==> config.mk <==
export PLATFORM = ihp-sg13g2
export DESIGN_NAME = timer_device
export DESIGN_NICKNAME = d
export VERILOG_FILES = /design/src/rtl/timer_device.sv
export SDC_FILE = /design/constraint.sdc
export NUM_CORES = 1
export LEC_CHECK = 0
export BUFFER_PORTS_ARGS = -buffer_cell sg13g2_buf_2
export CORE_UTILIZATION = 40
export CTS_BUF_LIST = sg13g2_buf_8
export CTS_CLUSTER_DIAMETER = 30
export CTS_CLUSTER_SIZE = 8
export DETAILED_ROUTE_END_ITERATION = 7
export GPL_TIMING_DRIVEN = 0
export PLACE_DENSITY_LB_ADDON = 0.08
export SETUP_SLACK_MARGIN = 0.2
export SYNTH_ARGS = -nofsm -noshare
export SYNTH_HDL_FRONTEND = slang
export SYNTH_SLANG_ARGS = --single-unit
==> constraint.sdc <==
create_clock -name clk -period 1.64 [get_ports clk]
set_input_delay 0.328 -clock clk [delete_from_list [all_inputs] [get_ports clk]]
set_output_delay 0.328 -clock clk [all_outputs]
set_load 0.005 [all_outputs]
==> src/rtl/timer_device.sv <==
// Memory-mapped countdown timer with CTRL/PRESET/COUNT registers and a masked interrupt request.
// Optional prescaler enabled by defining TIMER_PRESCALE_EN (PRESCALE legal range 1-255).
module timer_device #(
  parameter int PRESCALE = 1
) (
  input  logic        clk,
  input  logic        reset,
  input  logic        sel,
  input  logic        we,
  input  logic [1:0]  addr,
  input  logic [31:0] wdata,
  output logic [31:0] rdata,
  output logic        irq
);

  typedef enum logic [1:0] {IDLE, LOAD, CNT, INT} state_t;

  state_t      state, state_nxt;
  logic [3:0]  ctrl, ctrl_eff, ctrl_nxt;
  logic [31:0] preset, count, count_nxt;
  logic        irq_flag, flag_nxt;
  logic        wr_ctrl, wr_preset, en, auto_rl, tick;

  assign wr_ctrl   = sel & we & (addr == 2'd0);
  assign wr_preset = sel & we & (addr == 2'd1);

  // A CTRL write landing this edge is what the FSM acts on, so enabling
  // or stopping takes effect at the write edge itself.
  assign ctrl_eff = wr_ctrl ? wdata[3:0] : ctrl;
  assign en       = ctrl_eff[0];
  assign auto_rl  = (ctrl_eff[2:1] == 2'b01);

`ifdef TIMER_PRESCALE_EN
  localparam logic [7:0] PSC_LAST = 8'(PRESCALE - 1);
  logic [7:0] psc, psc_nxt;

  assign tick = (psc == PSC_LAST);

  always_comb begin
    psc_nxt = 8'd0;
    if ((state == CNT) && en && !tick) psc_nxt = psc + 8'd1;
  end

  always_ff @(posedge clk) begin
    if (!reset) psc <= 8'd0;
    else        psc <= psc_nxt;
  end
`else
  // Without the prescaler every CNT cycle is a decrement; PRESCALE has no effect.
  assign tick = 1'b1 | (PRESCALE == 0);
`endif

  always_comb begin
    state_nxt = state;
    ctrl_nxt  = ctrl_eff;
    count_nxt = count;
    flag_nxt  = irq_flag;
    // LOAD is only reached after an auto-reload INT or a CTRL write, so
    // clearing here retires the one-cycle auto-reload pulse.
    if (wr_ctrl || wr_preset || (state == LOAD)) flag_nxt = 1'b0;
    case (state)
      IDLE: if (en) state_nxt = LOAD;
      LOAD: begin
        count_nxt = preset;
        state_nxt = CNT;
      end
      CNT: begin
        if (!en) begin
          state_nxt = IDLE;
        end else if (tick) begin
          if (count > 32'd1) begin
            count_nxt = count - 32'd1;
          end else begin
            count_nxt = 32'd0;
            state_nxt = INT;
          end
        end
      end
      INT: begin
        flag_nxt = 1'b1;
        if (auto_rl) begin
          state_nxt = LOAD;
        end else begin
          state_nxt = IDLE;
          if (!wr_ctrl) ctrl_nxt[0] = 1'b0;
        end
      end
      default: state_nxt = IDLE;
    endcase
  end

  always_ff @(posedge clk) begin
    if (!reset) begin
      state    <= IDLE;
      ctrl     <= 4'd0;
      preset   <= 32'd0;
      count    <= 32'd0;
      irq_flag <= 1'b0;
      irq      <= 1'b0;
    end else begin
      state    <= state_nxt;
      ctrl     <= ctrl_nxt;
      count    <= count_nxt;
      irq_flag <= flag_nxt;
      irq      <= flag_nxt & ctrl_nxt[3];
      if (wr_preset) preset <= wdata;
    end
  end

  always_comb begin
    rdata = 32'd0;
    if (sel) begin
      case (addr)
        2'd0:    rdata = {28'd0, ctrl};
        2'd1:    rdata = preset;
        2'd2:    rdata = count;
        default: rdata = 32'd0;
      endcase
    end
  end

endmodule

==> ihp-sg13g2_excerpts/config.mk <==
# From ihp-sg13g2/config.mk (excerpt)
# A value set with ?= is a default, which the design's own settings replace.
export DONT_USE_CELLS += \
sg13g2_lgcp_1 \
sg13g2_sighold \
sg13g2_slgcp_1 \
sg13g2_dfrbp_2
export IO_PLACER_V ?= Metal2
export IO_PLACER_H ?= Metal3
export MIN_ROUTING_LAYER    ?= Metal2
export MAX_ROUTING_LAYER    ?= Metal5
==> ihp-sg13g2_excerpts/tech.lef <==
# From ihp-sg13g2/lef/sg13g2_tech.lef (excerpt)
LAYER Metal1
  TYPE ROUTING ;
  DIRECTION HORIZONTAL ;
  PITCH 0.42 ;
  WIDTH 0.16 ;
END Metal1
LAYER Metal2
  TYPE ROUTING ;
  DIRECTION VERTICAL ;
  PITCH 0.48 ;
  WIDTH 0.20 ;
END Metal2
LAYER Metal3
  TYPE ROUTING ;
  DIRECTION HORIZONTAL ;
  PITCH 0.42 ;
  WIDTH 0.20 ;
END Metal3
LAYER Metal4
  TYPE ROUTING ;
  DIRECTION VERTICAL ;
  PITCH 0.48 ;
  WIDTH 0.20 ;
END Metal4
LAYER Metal5
  TYPE ROUTING ;
  DIRECTION HORIZONTAL ;
  PITCH 0.42 ;
  WIDTH 0.20 ;
END Metal5
# From ihp-sg13g2/lef/sg13g2_stdcell.lef (excerpt)
SITE CoreSite
  CLASS CORE ;
  SIZE 0.48 BY 3.78 ;
END CoreSite
==> ihp-sg13g2_excerpts/setRC.tcl <==
# From ihp-sg13g2/setRC.tcl (excerpt)
# kohm/um and pF/um, for estimates until the routed wires are extracted.
set_layer_rc -layer Metal2 -resistance 2.53519E-03 -capacitance 1.69121E-04
set_layer_rc -layer Metal3 -resistance 1.54329E-03 -capacitance 1.82832E-04
set_layer_rc -layer Metal4 -resistance 6.31424E-04 -capacitance 1.66454E-04
set_layer_rc -layer Metal5 -resistance 6.84051E-04 -capacitance 8.57431E-05
set_wire_rc -signal -resistance 2.07259E-03 -capacitance 1.73072E-04
set_wire_rc -clock -resistance 2.48603E-03 -capacitance 1.44812E-04
==> ihp-sg13g2_excerpts/cells.lib <==
/* Parts of the Liberty data used for synthesis and timing (excerpt, values as in the source). It
   holds, for a selection of cell families, the type with the most total area after synthesis (run
   1). Some cells of the worst setup path after layout (run 1) are included. Some of that path's
   arcs have their delay table, in full. Where several tables fit an arc's edges, the slowest sets
   its delay; tables that set no delay on this path are left out. Everything else is left out. */
/* ihp-sg13g2/lib/sg13g2_stdcell_typ_1p20V_25C.lib */
library (sg13g2_stdcell_typ_1p20V_25C) {
  delay_model : table_lookup;
  capacitive_load_unit (1,pf);
  leakage_power_unit : "1pW";
  time_unit : "1ns";
  voltage_unit : "1V";
  nom_temperature : 25;
  nom_voltage : 1.2;
  operating_conditions (sg13g2_stdcell_typ_1p20V_25C) {
    process : 1;
    temperature : 25;
    voltage : 1.2;
  }
  lu_table_template (TIMING_DELAY_7x7ds1) {
    variable_1 : input_net_transition;
    variable_2 : total_output_net_capacitance;
  }
  cell (sg13g2_a221oi_1) {
    area : 14.5152;
    pin (Y) {
      direction : "output";
      function : "!((A1*A2)+(B1*B2)+C1)";
      max_capacitance : 0.3;
      timing () {
        related_pin : "B1";
        timing_sense : negative_unate;
        timing_type : combinational;
        when : "(A1 * !A2 * B2 * !C1)";
        cell_rise (TIMING_DELAY_7x7ds1) {
          index_1 ("0.0186, 0.0966, 0.174, 0.3294, 0.6408, 1.263, 2.5074");
          index_2 ("0.001, 0.0234, 0.039, 0.0648, 0.108, 0.18, 0.3");
          values ( \
            "0.0954356, 0.296232, 0.433787, 0.660945, 1.04095, 1.67418, 2.72955", \
            "0.122105, 0.32595, 0.464102, 0.691878, 1.0722, 1.70558, 2.76193", \
            "0.141586, 0.351917, 0.490416, 0.718543, 1.0994, 1.73289, 2.78956", \
            "0.169938, 0.40228, 0.54362, 0.772564, 1.15366, 1.78748, 2.84372", \
            "0.207464, 0.48954, 0.64349, 0.881386, 1.26593, 1.90095, 2.95675", \
            "0.254606, 0.618826, 0.801697, 1.06937, 1.4767, 2.12261, 3.17955", \
            "0.323366, 0.80188, 1.03714, 1.36095, 1.83484, 2.5348, 3.6255" \
          );
        }
      }
    }
    pin (A1) {
      direction : "input";
      capacitance : 0.00296655;
      rise_capacitance : 0.00294125;
      fall_capacitance : 0.00299185;
    }
    pin (A2) {
      direction : "input";
      capacitance : 0.00300247;
      rise_capacitance : 0.00305076;
      fall_capacitance : 0.00295419;
    }
    pin (B1) {
      direction : "input";
      capacitance : 0.00292453;
      rise_capacitance : 0.00291621;
      fall_capacitance : 0.00293285;
    }
    pin (B2) {
      direction : "input";
      capacitance : 0.00302059;
      rise_capacitance : 0.00308525;
      fall_capacitance : 0.00295594;
    }
    pin (C1) {
      direction : "input";
      capacitance : 0.0028559;
      rise_capacitance : 0.00293337;
      fall_capacitance : 0.00277843;
    }
  }
  cell (sg13g2_a22oi_1) {
    area : 10.8486;
    cell_leakage_power : 138.865;
    pin (Y) {
      direction : "output";
      function : "!((A1*A2)+(B1*B2))";
      max_capacitance : 0.3;
    }
    pin (A1) {
      direction : "input";
      capacitance : 0.00310361;
      rise_capacitance : 0.00308057;
      fall_capacitance : 0.00312665;
    }
    pin (A2) {
      direction : "input";
      capacitance : 0.00309569;
      rise_capacitance : 0.00314706;
      fall_capacitance : 0.00304433;
    }
    pin (B1) {
      direction : "input";
      capacitance : 0.00303787;
      rise_capacitance : 0.00317505;
      fall_capacitance : 0.0029007;
    }
    pin (B2) {
      direction : "input";
      capacitance : 0.00301539;
      rise_capacitance : 0.00307879;
      fall_capacitance : 0.002952;
    }
  }
  cell (sg13g2_buf_16) {
    area : 45.36;
    pin (X) {
      direction : "output";
      function : "A";
      max_capacitance : 4.8;
      timing () {
        related_pin : "A";
        timing_sense : positive_unate;
        timing_type : combinational;
        cell_fall (TIMING_DELAY_7x7ds1) {
          index_1 ("0.0186, 0.0966, 0.174, 0.3294, 0.6408, 1.263, 2.5074");
          index_2 ("0.001, 0.3744, 0.624, 1.0368, 1.728, 2.88, 4.8");
          values ( \
            "0.0631229, 0.12956, 0.165312, 0.223308, 0.320019, 0.480939, 0.749005", \
            "0.100157, 0.167888, 0.203552, 0.261638, 0.358405, 0.519348, 0.78702", \
            "0.124746, 0.194519, 0.230303, 0.288416, 0.385101, 0.546034, 0.813954", \
            "0.160312, 0.234926, 0.270804, 0.328902, 0.425571, 0.586231, 0.854067", \
            "0.208986, 0.292811, 0.329244, 0.386726, 0.482565, 0.643289, 0.910704", \
            "0.26891, 0.367907, 0.406347, 0.464199, 0.560185, 0.719694, 0.985989", \
            "0.346639, 0.465055, 0.50836, 0.569306, 0.66554, 0.826143, 1.0922" \
          );
        }
      }
    }
    pin (A) {
      direction : "input";
      capacitance : 0.0170499;
      rise_capacitance : 0.0173358;
      fall_capacitance : 0.016764;
    }
  }
  cell (sg13g2_dfrbpq_1) {
    area : 48.9888;
    cell_leakage_power : 510.516;
    pin (Q) {
      direction : "output";
      function : "IQ";
      max_capacitance : 0.3;
    }
    pin (CLK) {
      direction : "input";
      capacitance : 0.00276968;
      rise_capacitance : 0.00296935;
      fall_capacitance : 0.00253673;
    }
    pin (D) {
      direction : "input";
      capacitance : 0.00141962;
      rise_capacitance : 0.00140953;
      fall_capacitance : 0.00142972;
    }
    pin (RESET_B) {
      direction : "input";
      capacitance : 0.00508666;
      rise_capacitance : 0.00509659;
      fall_capacitance : 0.00507838;
    }
    ff (IQ,IQN) {
      clear : "RESET_B'";
      clocked_on : "CLK";
      next_state : "D";
    }
  }
  cell (sg13g2_nand2_1) {
    area : 7.2576;
    cell_leakage_power : 81.2456;
    pin (Y) {
      direction : "output";
      function : "!(A*B)";
      max_capacitance : 0.3;
    }
    pin (A) {
      direction : "input";
      capacitance : 0.00288593;
      rise_capacitance : 0.00292764;
      fall_capacitance : 0.00284422;
    }
    pin (B) {
      direction : "input";
      capacitance : 0.00297812;
      rise_capacitance : 0.00309603;
      fall_capacitance : 0.0028602;
    }
  }
  cell (sg13g2_or4_1) {
    area : 14.5152;
    pin (X) {
      direction : "output";
      function : "(A+B+C+D)";
      max_capacitance : 0.3;
      timing () {
        related_pin : "B";
        timing_sense : positive_unate;
        timing_type : combinational;
        cell_fall (TIMING_DELAY_7x7ds1) {
          index_1 ("0.0186, 0.0966, 0.174, 0.3294, 0.6408, 1.263, 2.5074");
          index_2 ("0.001, 0.0234, 0.039, 0.0648, 0.108, 0.18, 0.3");
          values ( \
            "0.181325, 0.268258, 0.309495, 0.371542, 0.469797, 0.630878, 0.897487", \
            "0.207851, 0.294941, 0.336359, 0.39829, 0.496781, 0.65741, 0.924235", \
            "0.227657, 0.315357, 0.35701, 0.419156, 0.517663, 0.678368, 0.945088", \
            "0.258387, 0.349032, 0.391333, 0.45422, 0.553224, 0.714335, 0.981001", \
            "0.302247, 0.398725, 0.442148, 0.507058, 0.606433, 0.768389, 1.03559", \
            "0.357029, 0.466293, 0.512459, 0.57855, 0.680087, 0.842298, 1.10993", \
            "0.432133, 0.563084, 0.615348, 0.686853, 0.790873, 0.955316, 1.22272" \
          );
        }
      }
    }
    pin (A) {
      direction : "input";
      capacitance : 0.00258785;
      rise_capacitance : 0.00260102;
      fall_capacitance : 0.00257468;
    }
    pin (B) {
      direction : "input";
      capacitance : 0.00249715;
      rise_capacitance : 0.00253225;
      fall_capacitance : 0.00246206;
    }
    pin (C) {
      direction : "input";
      capacitance : 0.00246439;
      rise_capacitance : 0.00251537;
      fall_capacitance : 0.00241342;
    }
    pin (D) {
      direction : "input";
      capacitance : 0.00238229;
      rise_capacitance : 0.00248657;
      fall_capacitance : 0.00227801;
    }
  }
}
# Word level (Yosys, flattened, before mapping)
# Index checks and enable logic that the tools add are counted.
# Widths: inputs -> output; s select.
[classes] n_bitwise=4 n_reduce_logical=7 n_eq_ne=9 n_lt_le_gt_ge=1 addsub=1 muxes=16
[op_table] operator="$mux 32" count=3
[op_table] operator="$pmux 32 s3" count=1
[op_table] operator="$pmux 32 s2" count=1
[op_table] operator="$gt 32x1->1 const B" count=1
[op_table] operator="$sub 32x1->32 const B" count=1
[op_table] operator="$pmux 2 s4" count=1
[op_table] operator="$eq 2x1->1 const B" count=3
[op_table] operator="$eq 2x2->1 const B" count=3
[op_table] operator="$mux 1" count=6
[op_table] operator="$mux 2" count=3
[op_table] operator="$and 1x1->1" count=4
[op_table] operator="$logic_not 2->1" count=2
[op_table] operator="$mux 4" count=1
[op_table] operator="$ne 2x2->1 const B" count=2
[op_table] operator="$reduce_and 2->1" count=2
[op_table] operator="$ne 3x3->1 const B" count=1
[op_table] operator="$logic_or 1x1->1" count=2
[op_table] operator="$reduce_bool 2->1" count=1
[word_totals] ff_bits=72 word_cells=44 output_inout_bits=33 inputBits=38

# Logic depth before layout (Yosys ltp)
# Gate-level depths: netlist (run 1).
[depth] ltp_word=7 depth_mapped=10 depth_no_buf=6

# Worst setup path before layout (run 1)
# No wires, ideal clock.
[synth_timing] kind="register to register" startpoint="reg count[16]" endpoint="reg count[16]" stages_incl_launch_ff=10 required_time_ns=1.515 period_less_slack_ns=1.375 path_buffers=3 setup_ns=0.125 setup_slack_ns=0.265 arrival_ns=1.250 cell_sequence="dfrbpq_1 > buf_16 > or4_1 > nor4_2 > and4_1 > buf_8 > nor2_2 > buf_8 > a221oi_1 > o21ai_1"
[synth_between] elab_chain_cells=4
[synth_lines] element="start, declared" line="20" source="logic [31:0] preset, count, count_nxt;"
[synth_lines] element="start signal, assigned" line="103" source="count <= count_nxt;"
[synth_lines] element="$sub 32x1->32 / $gt 32x1->1 (equally long branches)" line="72, 71"
[synth_lines] element="$mux 32 *" line="71" source="if (count > 32'd1) begin"
[synth_lines] element="$mux 32 *" line="68" source="if (!en) begin"
[synth_lines] element="$pmux 32 s2 *" line="61" source="case (state)"
# Mark *: on every way between the ends. The rest lies on a longest branch, timed or not. The select of a mux whose other input is x is not followed.
# A chain may end at the register's enable or synchronous reset.

# Worst setup path after layout (run 1)
# Same ends and word-level chain as after synthesis.

# Cells and area after synthesis (run 1), for the excerpt's cell types
[synth_cell_usage] cell_type="dfrbpq_1" count=72 total_area_um2=3527.2
[synth_cell_usage] cell_type="a22oi_1" count=55 total_area_um2=596.7
[synth_cell_usage] cell_type="nand2_1" count=68 total_area_um2=493.5
[synth_cell_usage] cell_type="or4_1" count=5 total_area_um2=72.6
[synth_cell_usage] cell_type="buf_16" count=1 total_area_um2=45.4
[synth_cell_usage] cell_type="a221oi_1" count=3 total_area_um2=43.5
[synth_cell_usage] cell_type="other types (31)" count=380 total_area_um2=3763.1
[synth_cell_usage] cell_type="all cells" count=584 total_area_um2=8541.9

# Cell delays on the worst setup path of the routed design (run 1)
# With extracted wires. A load is pins plus wire; the timer also models wire resistance, so a delay can differ from the table's value at that load.
[layout_path_start] kind="register to register" launch_clock_arrival_ns=0.2247
[layout_path_arcs] cell_type="dfrbpq_2" pins="CLK to Q" edges="rise to fall" input_wire_delay_ns=0.0000 in_slew_ns=0.0284 fanout=1 output_load_pF=0.0186 arc_delay_ns=0.1954 out_arrival_ns=0.4201
[layout_path_arcs] cell_type="buf_16" pins="A to X" edges="fall to fall" input_wire_delay_ns=0.0001 in_slew_ns=0.0412 fanout=2 output_load_pF=0.0236 arc_delay_ns=0.0778 out_arrival_ns=0.4980
[layout_path_arcs] cell_type="buf_16" pins="A to X" edges="fall to fall" input_wire_delay_ns=0.0004 in_slew_ns=0.0211 fanout=2 output_load_pF=0.0110 arc_delay_ns=0.0661 out_arrival_ns=0.5645
[layout_path_arcs] cell_type="or4_1" pins="B to X" edges="fall to fall" input_wire_delay_ns=0.0001 in_slew_ns=0.0182 fanout=2 output_load_pF=0.0118 arc_delay_ns=0.2230 out_arrival_ns=0.7876
[layout_path_arcs] cell_type="nor4_2" pins="D to Y" edges="fall to rise" input_wire_delay_ns=0.0002 in_slew_ns=0.0691 fanout=2 output_load_pF=0.0111 arc_delay_ns=0.1393 out_arrival_ns=0.9271
[layout_path_arcs] cell_type="and4_1" pins="C to X" edges="rise to rise" input_wire_delay_ns=0.0002 in_slew_ns=0.1527 fanout=1 output_load_pF=0.0091 arc_delay_ns=0.2102 out_arrival_ns=1.1375
[layout_path_arcs] cell_type="buf_8" pins="A to X" edges="rise to rise" input_wire_delay_ns=0.0000 in_slew_ns=0.0626 fanout=2 output_load_pF=0.0111 arc_delay_ns=0.0812 out_arrival_ns=1.2187
[layout_path_arcs] cell_type="nor2_2" pins="B to Y" edges="rise to fall" input_wire_delay_ns=0.0000 in_slew_ns=0.0212 fanout=2 output_load_pF=0.0133 arc_delay_ns=0.0360 out_arrival_ns=1.2547
[layout_path_arcs] cell_type="buf_8" pins="A to X" edges="fall to fall" input_wire_delay_ns=0.0001 in_slew_ns=0.0434 fanout=2 output_load_pF=0.0330 arc_delay_ns=0.0860 out_arrival_ns=1.3408
[layout_path_arcs] cell_type="buf_16" pins="A to X" edges="fall to fall" input_wire_delay_ns=0.0007 in_slew_ns=0.0278 fanout=4 output_load_pF=0.0621 arc_delay_ns=0.0780 out_arrival_ns=1.4195
[layout_path_arcs] cell_type="a221oi_1" pins="B1 to Y" edges="fall to rise" input_wire_delay_ns=0.0017 in_slew_ns=0.0272 fanout=1 output_load_pF=0.0054 arc_delay_ns=0.1374 out_arrival_ns=1.5586
[layout_path_arcs] cell_type="o21ai_1" pins="A2 to Y" edges="rise to fall" input_wire_delay_ns=0.0000 in_slew_ns=0.1394 fanout=1 output_load_pF=0.0045 arc_delay_ns=0.0876 out_arrival_ns=1.6462
[layout_path_end] arrival_ns=1.6463 required_time_ns=1.7367 setup_slack_ns=0.0904

==> results of run 1 <==
kinds of logic after synthesis:
logic type | Yosys count | synth area share
AOI/OAI and AO/OA | 162 | 0.1918
xor gates and xnor gates | 1 | 0.001699
buffers and inverters | 72 | 0.08093
DFF | 72 | 0.4129
muxes | 18 | 0.03823
other | 1 | 0.0008496
and+or+nand+nor | 258 | 0.2736
layout by cell type, fill, tap and decap left out, types with 17 or more instances in the layout:
master     n
a21oi_1   47
a22oi_1   55
and2_1    18
buf_1     55
buf_2     91
buf_4     17
buf_8     40
dfrbpq_1  70
inv_1     21
mux2_1    18
nand2_1   65
nand2b_1  36
nor2_1    20
nor2b_1   34
o21ai_1   42
tiehi     72
layer usage:
metal | up-vias | part of all wire | wire length (µm) | track usage
Metal1 | 2478 | - | - | -
Metal2 | 2172 | 0.52 | 11870 | 0.2335
Metal3 | 116 | 0.44 | 10030 | 0.1480
Metal4 | 5 | 0.043 | 984 | 0.002999
Metal5 | - | 0.0030 | 68 | 0
worst reg2reg max path, delay by kind of cell, from the launching register on:
kind	cells	stage delay (ns)
flops	1	0.20
compound gates	2	0.23
simple gates	4	0.61
buf+inv	5	0.40
synth_stat cells (2+ instances only):
master | n | area, µm²
buf_8 | 5 | 117.9
inv_1 | 14 | 76.20
nor4_2 | 3 | 65.32
a22oi_1 | 55 | 596.7
and4_1 | 2 | 29.03
a21oi_1 | 49 | 444.5
a221oi_1 | 3 | 43.55
buf_4 | 7 | 101.6
buf_2 | 13 | 117.9
and2_1 | 19 | 172.4
or4_1 | 5 | 72.58
or2_1 | 10 | 90.72
nor2b_1 | 35 | 317.5
nor2_1 | 25 | 181.4
nand2_1 | 68 | 493.5
nand3_1 | 10 | 90.72
nor3_1 | 12 | 108.9
nand4_1 | 7 | 76.20
nand2b_1 | 36 | 326.6
and3_1 | 5 | 63.50
o21ai_1 | 42 | 381.0
nor2_2 | 3 | 32.66
nand3b_1 | 4 | 50.80
a21oi_2 | 4 | 58.06
dfrbpq_1 | 72 | 3527
nor4_1 | 9 | 97.98
mux2_1 | 18 | 326.6
buf_1 | 32 | 232.2
a21o_1 | 9 | 114.3
final timing paths:
kind | end | startpoint | cells past startpoint | slack, ns
setup / recovery | count[16] | count[16] | 11 | 0.09
hold / removal | preset[9] | wdata[9] | 3 | 0.27
setup reg to reg | count[16] | count[16] | 11 | 0.09
hold reg to reg | preset[11] | preset[11] | 2 | 0.32
power groups by stage:
| stage | Sequential [µW] | Clock [µW] | Combinational, µW |
|---|---|---|---|
| detailed placement | 2440 | 0 | 253 |
| global placement | 2440 | 0 | 236 |
| global route | 2420 | 1380 | 341 |
| floorplan | 2440 | 0 | 157 |
| CTS | 2420 | 1310 | 290 |
| finish | 2420 | 1280 | 314 |
state kept, by name (all words and copies together) (netlist names):
| register | flops |
|---|---|
| count | 32 |
| irq | 1 |
| preset | 32 |
| irq_flag | 1 |
| ctrl | 4 |
| state | 2 |
repair_timing:
action	in CTS	in global routing
gates resized for setup	76	40
pin swaps	20	19
endpoints found under the setup margin	91	84
hold endpoints to repair	0	0
setup buffers	24	5
final cells by class:
type	instances	area, µm²
Clock buffer	17	401.0
Buffer	58	723.9
Fill cell	1248	9642
Timing Repair Buffer	133	1517
Multi-Input combinational cell	439	4422
Clock inverter	8	43.55
Inverter	14	88.91
Sequential cell	72	3531
Tie cell	72	522.5
stage by stage:
stage	total power, µW	instances
final	4012	813
after global routing	4143	813
after CTS	4015	808
after detailed placement	2694	759
after global placement	2676	722
after floorplan	2592	655
==> key figures, run 1 <==
Run status
  • Status: complete, but fails checks
  • Failing checks: fanout limit

Synthesis
  • Register area share after synthesis: 0.4129
  • YS warnings: 1
  • Primary FF master, synth: dfrbpq_1
  • Unique masters post-synth: 37
  • Synthesized area: 8544 µm²
  • #FFs+latches synth: 72
  • Synthesized instance count: between 500 and 600
  • Synthesized area per cell: around 15 µm²

Worst setup path
  • Slowest cell on the critical path: or4_1
  • Cell family with most CP delay: simple AND/OR/NAND/NOR gates
  • WP buf/inv: 5
  • Most frequent CP cell: buf_16
  • Worst Setup End Kind: flop
  • Nature of the critical path startpoint: flop
  • Crit-path cells: buf_16, buf_16, or4_1, nor4_2, and4_1, buf_8, nor2_2, buf_8, buf_16, a221oi_1, o21ai_1
  • Worst path required time: about 1.7 ns
  • Arrival time at the worst endpoint: 1.65 ns
  • CP Max Fanout: 4
  • Delay of the slowest critical-path stage: roughly 0.22 ns
  • CP Class: reg2reg

Power
  • Comb pwr share: 0.078
  • Sequential power share: 0.603
  • Pwr Density: approximately 360 nW/µm²
  • Max rail drop VDD: about 16000 µV
  • Pint: 3325 µW
  • NetSw: ~700 µW
  • Clock power share: 0.319
  • Switching Fraction: 0.1709
  • P_leak: between 0.6 and 0.7 µW

Timing
  • Final worst setup slack: 0.09038 ns
  • Part of the cycle the worst path needs: 0.9449
  • Setup TNS: 0 ns
  • Tightest Pin Transition: approximately 0.28 ns
  • Peak Freq: around 650 MHz
  • Number of max-fanout violations in the final report: 1
  • Worst hold slack: between 0.2 and 0.3 ns
  • Final Hold Viols: 0
  • Skew final: 0.003072 ns
  • # setup viols final: 0
  • Worst slew margin: 0.8880
  • RSZ-0062 raised after global routing: true
  • Final Critical Period: around 1.5 ns
  • Max-slew violations: 0

Global route
  • Total gr overflow: 0
  • GRT Util Overall: 0.09363
  • First-pass GRT wire length: between 30000 and 40000 µm
  • Antenna violations before repair: 0
  • Vias in the first global route: 4929
  • Largest net degree at the start of global routing: 17

Floorplan
  • DIE WIDTH: 181.2 µm
  • Overall die height: 181.2 µm
  • Effective utilization at floorplan: 0.4090
  • Core box area: approximately 21000 µm²
  • Row count: 38
  • I/O pins: 71
  • Tapcell Cnt: 0
  • Die Footprint: 32820 µm²

Clock tree
  • Clock Sinks: 72
  • Number of buffers created by CTS: 17
  • CTS hold repair buffers: 0
  • Htree depth: 4
  • Clock latency on the worst-skew pair: 0.23 ns
  • TritonCTS clock tree: done
  • Longest Clk Path Bufs: 2
  • Reg clk slew, reported paths: approximately 0.03 ns
  • Root Driver: buf_8

Worst hold path
  • Hold Path Class: in2reg

Drt
  • DRT iter0 DRCs: between 200 and 300
  • DRC Markers: 0
  • TritonRoute pass-1 iters: 5
  • Routed WL per cell: between 20 and 30 µm
  • Via count: between 4000 and 5000
  • Total Wirelength: 22960 µm
  • Final antenna-violating net count: 0
  • Post-DR vias/cell: ~6

Placed design
  • Port buffer count: 67
  • GPL Wtd Cong: a little under 0.5
  • DP Worst Slack: -0.3835 ns
  • Hpwl dp: roughly 18000 µm
  • Post-DP Area: 9936 µm²

Layout
  • ANT cells: 0
  • Share of cells above drive strength 1: 0.2325
  • Fin nets: roughly 850
  • Final instance area: approximately 11000 µm²
  • Synth-to-layout area growth: 31.66%
  • Final core occ: 0.5385

Run
  • Max_cap viols: 0
Note: power is estimated with default switching activity, not from simulation.
==> run 2: changes to the inputs <==
--- a/config.mk
+++ b/config.mk
@@ -13,7 +13,7 @@
 export DETAILED_ROUTE_END_ITERATION = 7
 export GPL_TIMING_DRIVEN = 0
 export PLACE_DENSITY_LB_ADDON = 0.08
-export SETUP_SLACK_MARGIN = 0.2
+export SETUP_SLACK_MARGIN = 0.05
 export SYNTH_ARGS = -nofsm -noshare
 export SYNTH_HDL_FRONTEND = slang
 export SYNTH_SLANG_ARGS = --single-unit
==> run 2 against run 1 <==
First-iteration DRC count down 4.6%; the run still ends with fanout limit unresolved; final cell count down 0.12%; sequential cell count unchanged; critical path depth unchanged; worst hold slack worse by 0.0033 ns; largest power group unchanged; power down 0.63%; setup slack worse by 0.0099 ns; combinational power down 8.9%; maximum frequency down 0.64%; via count about the same; register-to-register slack about the same.
==> key figures, run 2 (synthesized netlist as in run 1, its figures left out) <==
Drt
  • TritonRoute pass-1 iters: 4 (-1)
  • DRC Markers: 0 (unchanged)
  • DRT iter0 DRCs: 269 (-4.6%)
  • Routed WL per cell: 27.88 µm (-1.3%)
  • Final antenna-violating net count: 0 (unchanged)
  • Via count: 4775 (+0.084%)
  • Post-DR vias/cell: 5.881 (+0.21%)
  • Total Wirelength: 22640 µm (-1.4%)

Floorplan
  • I/O pins: 71 (unchanged)
  • DIE WIDTH: 181.2 µm (unchanged)
  • Effective utilization at floorplan: 0.4090 (unchanged)
  • Core box area: 20890 µm² (unchanged)
  • Die Footprint: 32820 µm² (unchanged)
  • Row count: 38 (unchanged)
  • Tapcell Cnt: 0 (unchanged)
  • Overall die height: 181.2 µm (unchanged)

Global route
  • Antenna violations before repair: 0 (unchanged)
  • First-pass GRT wire length: 34060 µm (-1.7%)
  • Vias in the first global route: 4848 (-1.6%)
  • GRT Util Overall: 0.09197 (-0.001661)
  • Largest net degree at the start of global routing: 17 (unchanged)
  • Total gr overflow: 0 (unchanged)

Power
  • Switching Fraction: 0.1715 (+0.0005444)
  • Sequential power share: 0.607 (+0.004)
  • Clock power share: 0.321 (+0.002)
  • NetSw: 683.6 µW (-0.32%)
  • Comb pwr share: 0.072 (-0.006)
  • Pwr Density: 367.7 nW/µm² (+3.1%)
  • P_leak: 0.6795 µW (+2.2%)
  • Pint: 3302 µW (-0.70%)
  • Max rail drop VDD: 14560 µV (-9.8%)

Clock tree
  • Number of buffers created by CTS: 17 (unchanged)
  • Longest Clk Path Bufs: 2 (unchanged)
  • TritonCTS clock tree: done
  • Reg clk slew, reported paths: 0.03 ns (about the same)
  • Htree depth: 4 (unchanged)
  • Clock Sinks: 72 (unchanged)
  • Root Driver: buf_8
  • Clock latency on the worst-skew pair: 0.23 ns (about the same)

Timing
  • Setup TNS: 0 ns (unchanged)
  • # setup viols final: 0 (unchanged)
  • Final Hold Viols: 0 (unchanged)
  • Final worst setup slack: 0.08045 ns (-0.009923 ns)
  • Peak Freq: 641.2 MHz (-0.64%)
  • Number of max-fanout violations in the final report: 1 (unchanged)
  • Tightest Pin Transition: 0.4038 ns (+0.1230 ns)
  • RSZ-0062 raised after global routing: true
  • Part of the cycle the worst path needs: 0.9509 (+0.006051)
  • Final Critical Period: 1.560 ns (+0.009923 ns)
  • Worst slew margin: 0.8390 (-0.04907)
  • Skew final: 0.004425 ns (+0.001353 ns)
  • Max-slew violations: 0 (unchanged)

Layout
  • ANT cells: 0 (unchanged)
  • Final instance area: 10840 µm² (-3.6%)
  • Most common cell after layout, fill and taps aside: buf_2
  • Commonest non-fill, non-tap cells in the layout: buf_2, tiehi, dfrbpq_1
  • Synth-to-layout area growth: 26.88%
  • Final core occ: 0.5189 (-0.01954)
  • Share of cells above drive strength 1: 0.1970 (-0.03543)
  • Fin nets: 844 (-0.12%)
  • Post-Layout Cell Count: 812 (-0.12%)
  • Top Registers: count (32), preset (32), ctrl (4)

Worst hold path
  • Hold Path Class: in2reg
  • Hold endpoint: preset[18]
  • Worst hold stages: 3 (unchanged)
  • HP Start: wdata[18]

Worst setup path
  • Worst path required time: 1.74 ns (about the same)
  • Delay of the slowest critical-path stage: 0.23 ns (about the same)
  • Slowest cell on the critical path: or4_1
  • Levels on crit path: 11 (unchanged)
  • R2r endpoint: count[16]
  • Reg2Reg Setup Slack: 0.08 ns (about the same)
  • Worst Setup End Kind: flop
  • Crit-path cells: buf_16, buf_16, or4_1, nor4_2, and4_1, buf_8, nor2_2, buf_8, buf_16, a221oi_1, o21ai_1
  • Most frequent CP cell: buf_16
  • WP buf/inv: 5 (unchanged)
  • Nature of the critical path startpoint: flop
  • CP Class: reg2reg
  • CP Max Fanout: 5 (+1)
  • Reg2reg path depth: 11 (unchanged)
  • Arrival time at the worst endpoint: 1.66 ns (about the same)
  • Cell family with most CP delay: simple AND/OR/NAND/NOR gates
  • Reg2reg start: count[16]

Placed design
  • Port buffer count: 67 (unchanged)
  • Dpl cells: 759 (unchanged)
  • DP Worst Slack: -0.3835 ns (unchanged)
  • Hpwl dp: 17680 µm (unchanged)
  • Post-DP Area: 9936 µm² (unchanged)
  • GPL Wtd Cong: 0.4881 (unchanged)

Run status
  • Status: complete, but fails checks
  • Failing checks: fanout limit

Run
  • Max_cap viols: 0 (unchanged)
run 2: cell types whose count changed in the layout (fill, tap and decap cells not counted), sizes merged:
cell	previous run	this run
buf	208	207
run 2: worst max-delay path by stage:
stage | end | start
detailed placement | count[26] | sel
floorplan | count[16] | count[16]
global route | count[16] | count[16]
finish | count[16] | count[16]
global placement | preset[3] | addr[0]
CTS | count[16] | count[16]
run 2: what timing repair did:
| action | in CTS | in global routing |
|---|---|---|
| gates resized for setup | 28 | 29 |
| setup buffers | 9 | 20 |
| hold buffers | 0 | 0 |
| endpoints found under the setup margin | 83 | 55 |
| pin swaps | 5 | 17 |
run 2: tightest hold or removal path, stage by stage:
cell,delay (ns)
buf_2,0.06
nand2_1,0.03
a21oi_1,0.05
run 2: cell type report:
| type | instances | area, µm² |
|---|---|---|
| Inverter | 14 | 76.20 |
| Sequential cell | 72 | 3529 |
| Clock inverter | 8 | 43.55 |
| Buffer | 58 | 635.0 |
| Fill cell | 1273 | 10050 |
| Multi-Input combinational cell | 439 | 4338 |
| Clock buffer | 17 | 401.0 |
| Tie cell | 72 | 522.5 |
| Timing Repair Buffer | 132 | 1295 |
run 2: routing by layer:
| metal | GRT usage | up-vias | routed length (µm) |
|---|---|---|---|
| Metal5 | 0 | - | 0 |
| Metal4 | 0.002044 | 0 | 827 |
| Metal3 | 0.1464 | 150 | 10010 |
| Metal2 | 0.2288 | 2141 | 11800 |
| Metal1 | - | 2484 | - |
run 2: power groups by stage:
stage	Sequential (µW)	Combinational [µW]	Clock, µW
2_1_floorplan	2440	157	0
3_3_place_gp	2440	236	0
3_5_place_dp	2440	253	0
4_1_cts	2420	269	1310
5_1_grt	2420	312	1380
6_report	2420	286	1280
run 2: through the flow:
stage / total power [µW] / hold slack (ns)
after floorplan: 2592 / 0.2851
after CTS: 3993 / 0.2526
after global routing: 4113 / 0.2427
after global placement: 2676 / 0.3107
after detailed placement: 2694 / 0.3145
final: 3986 / 0.2680
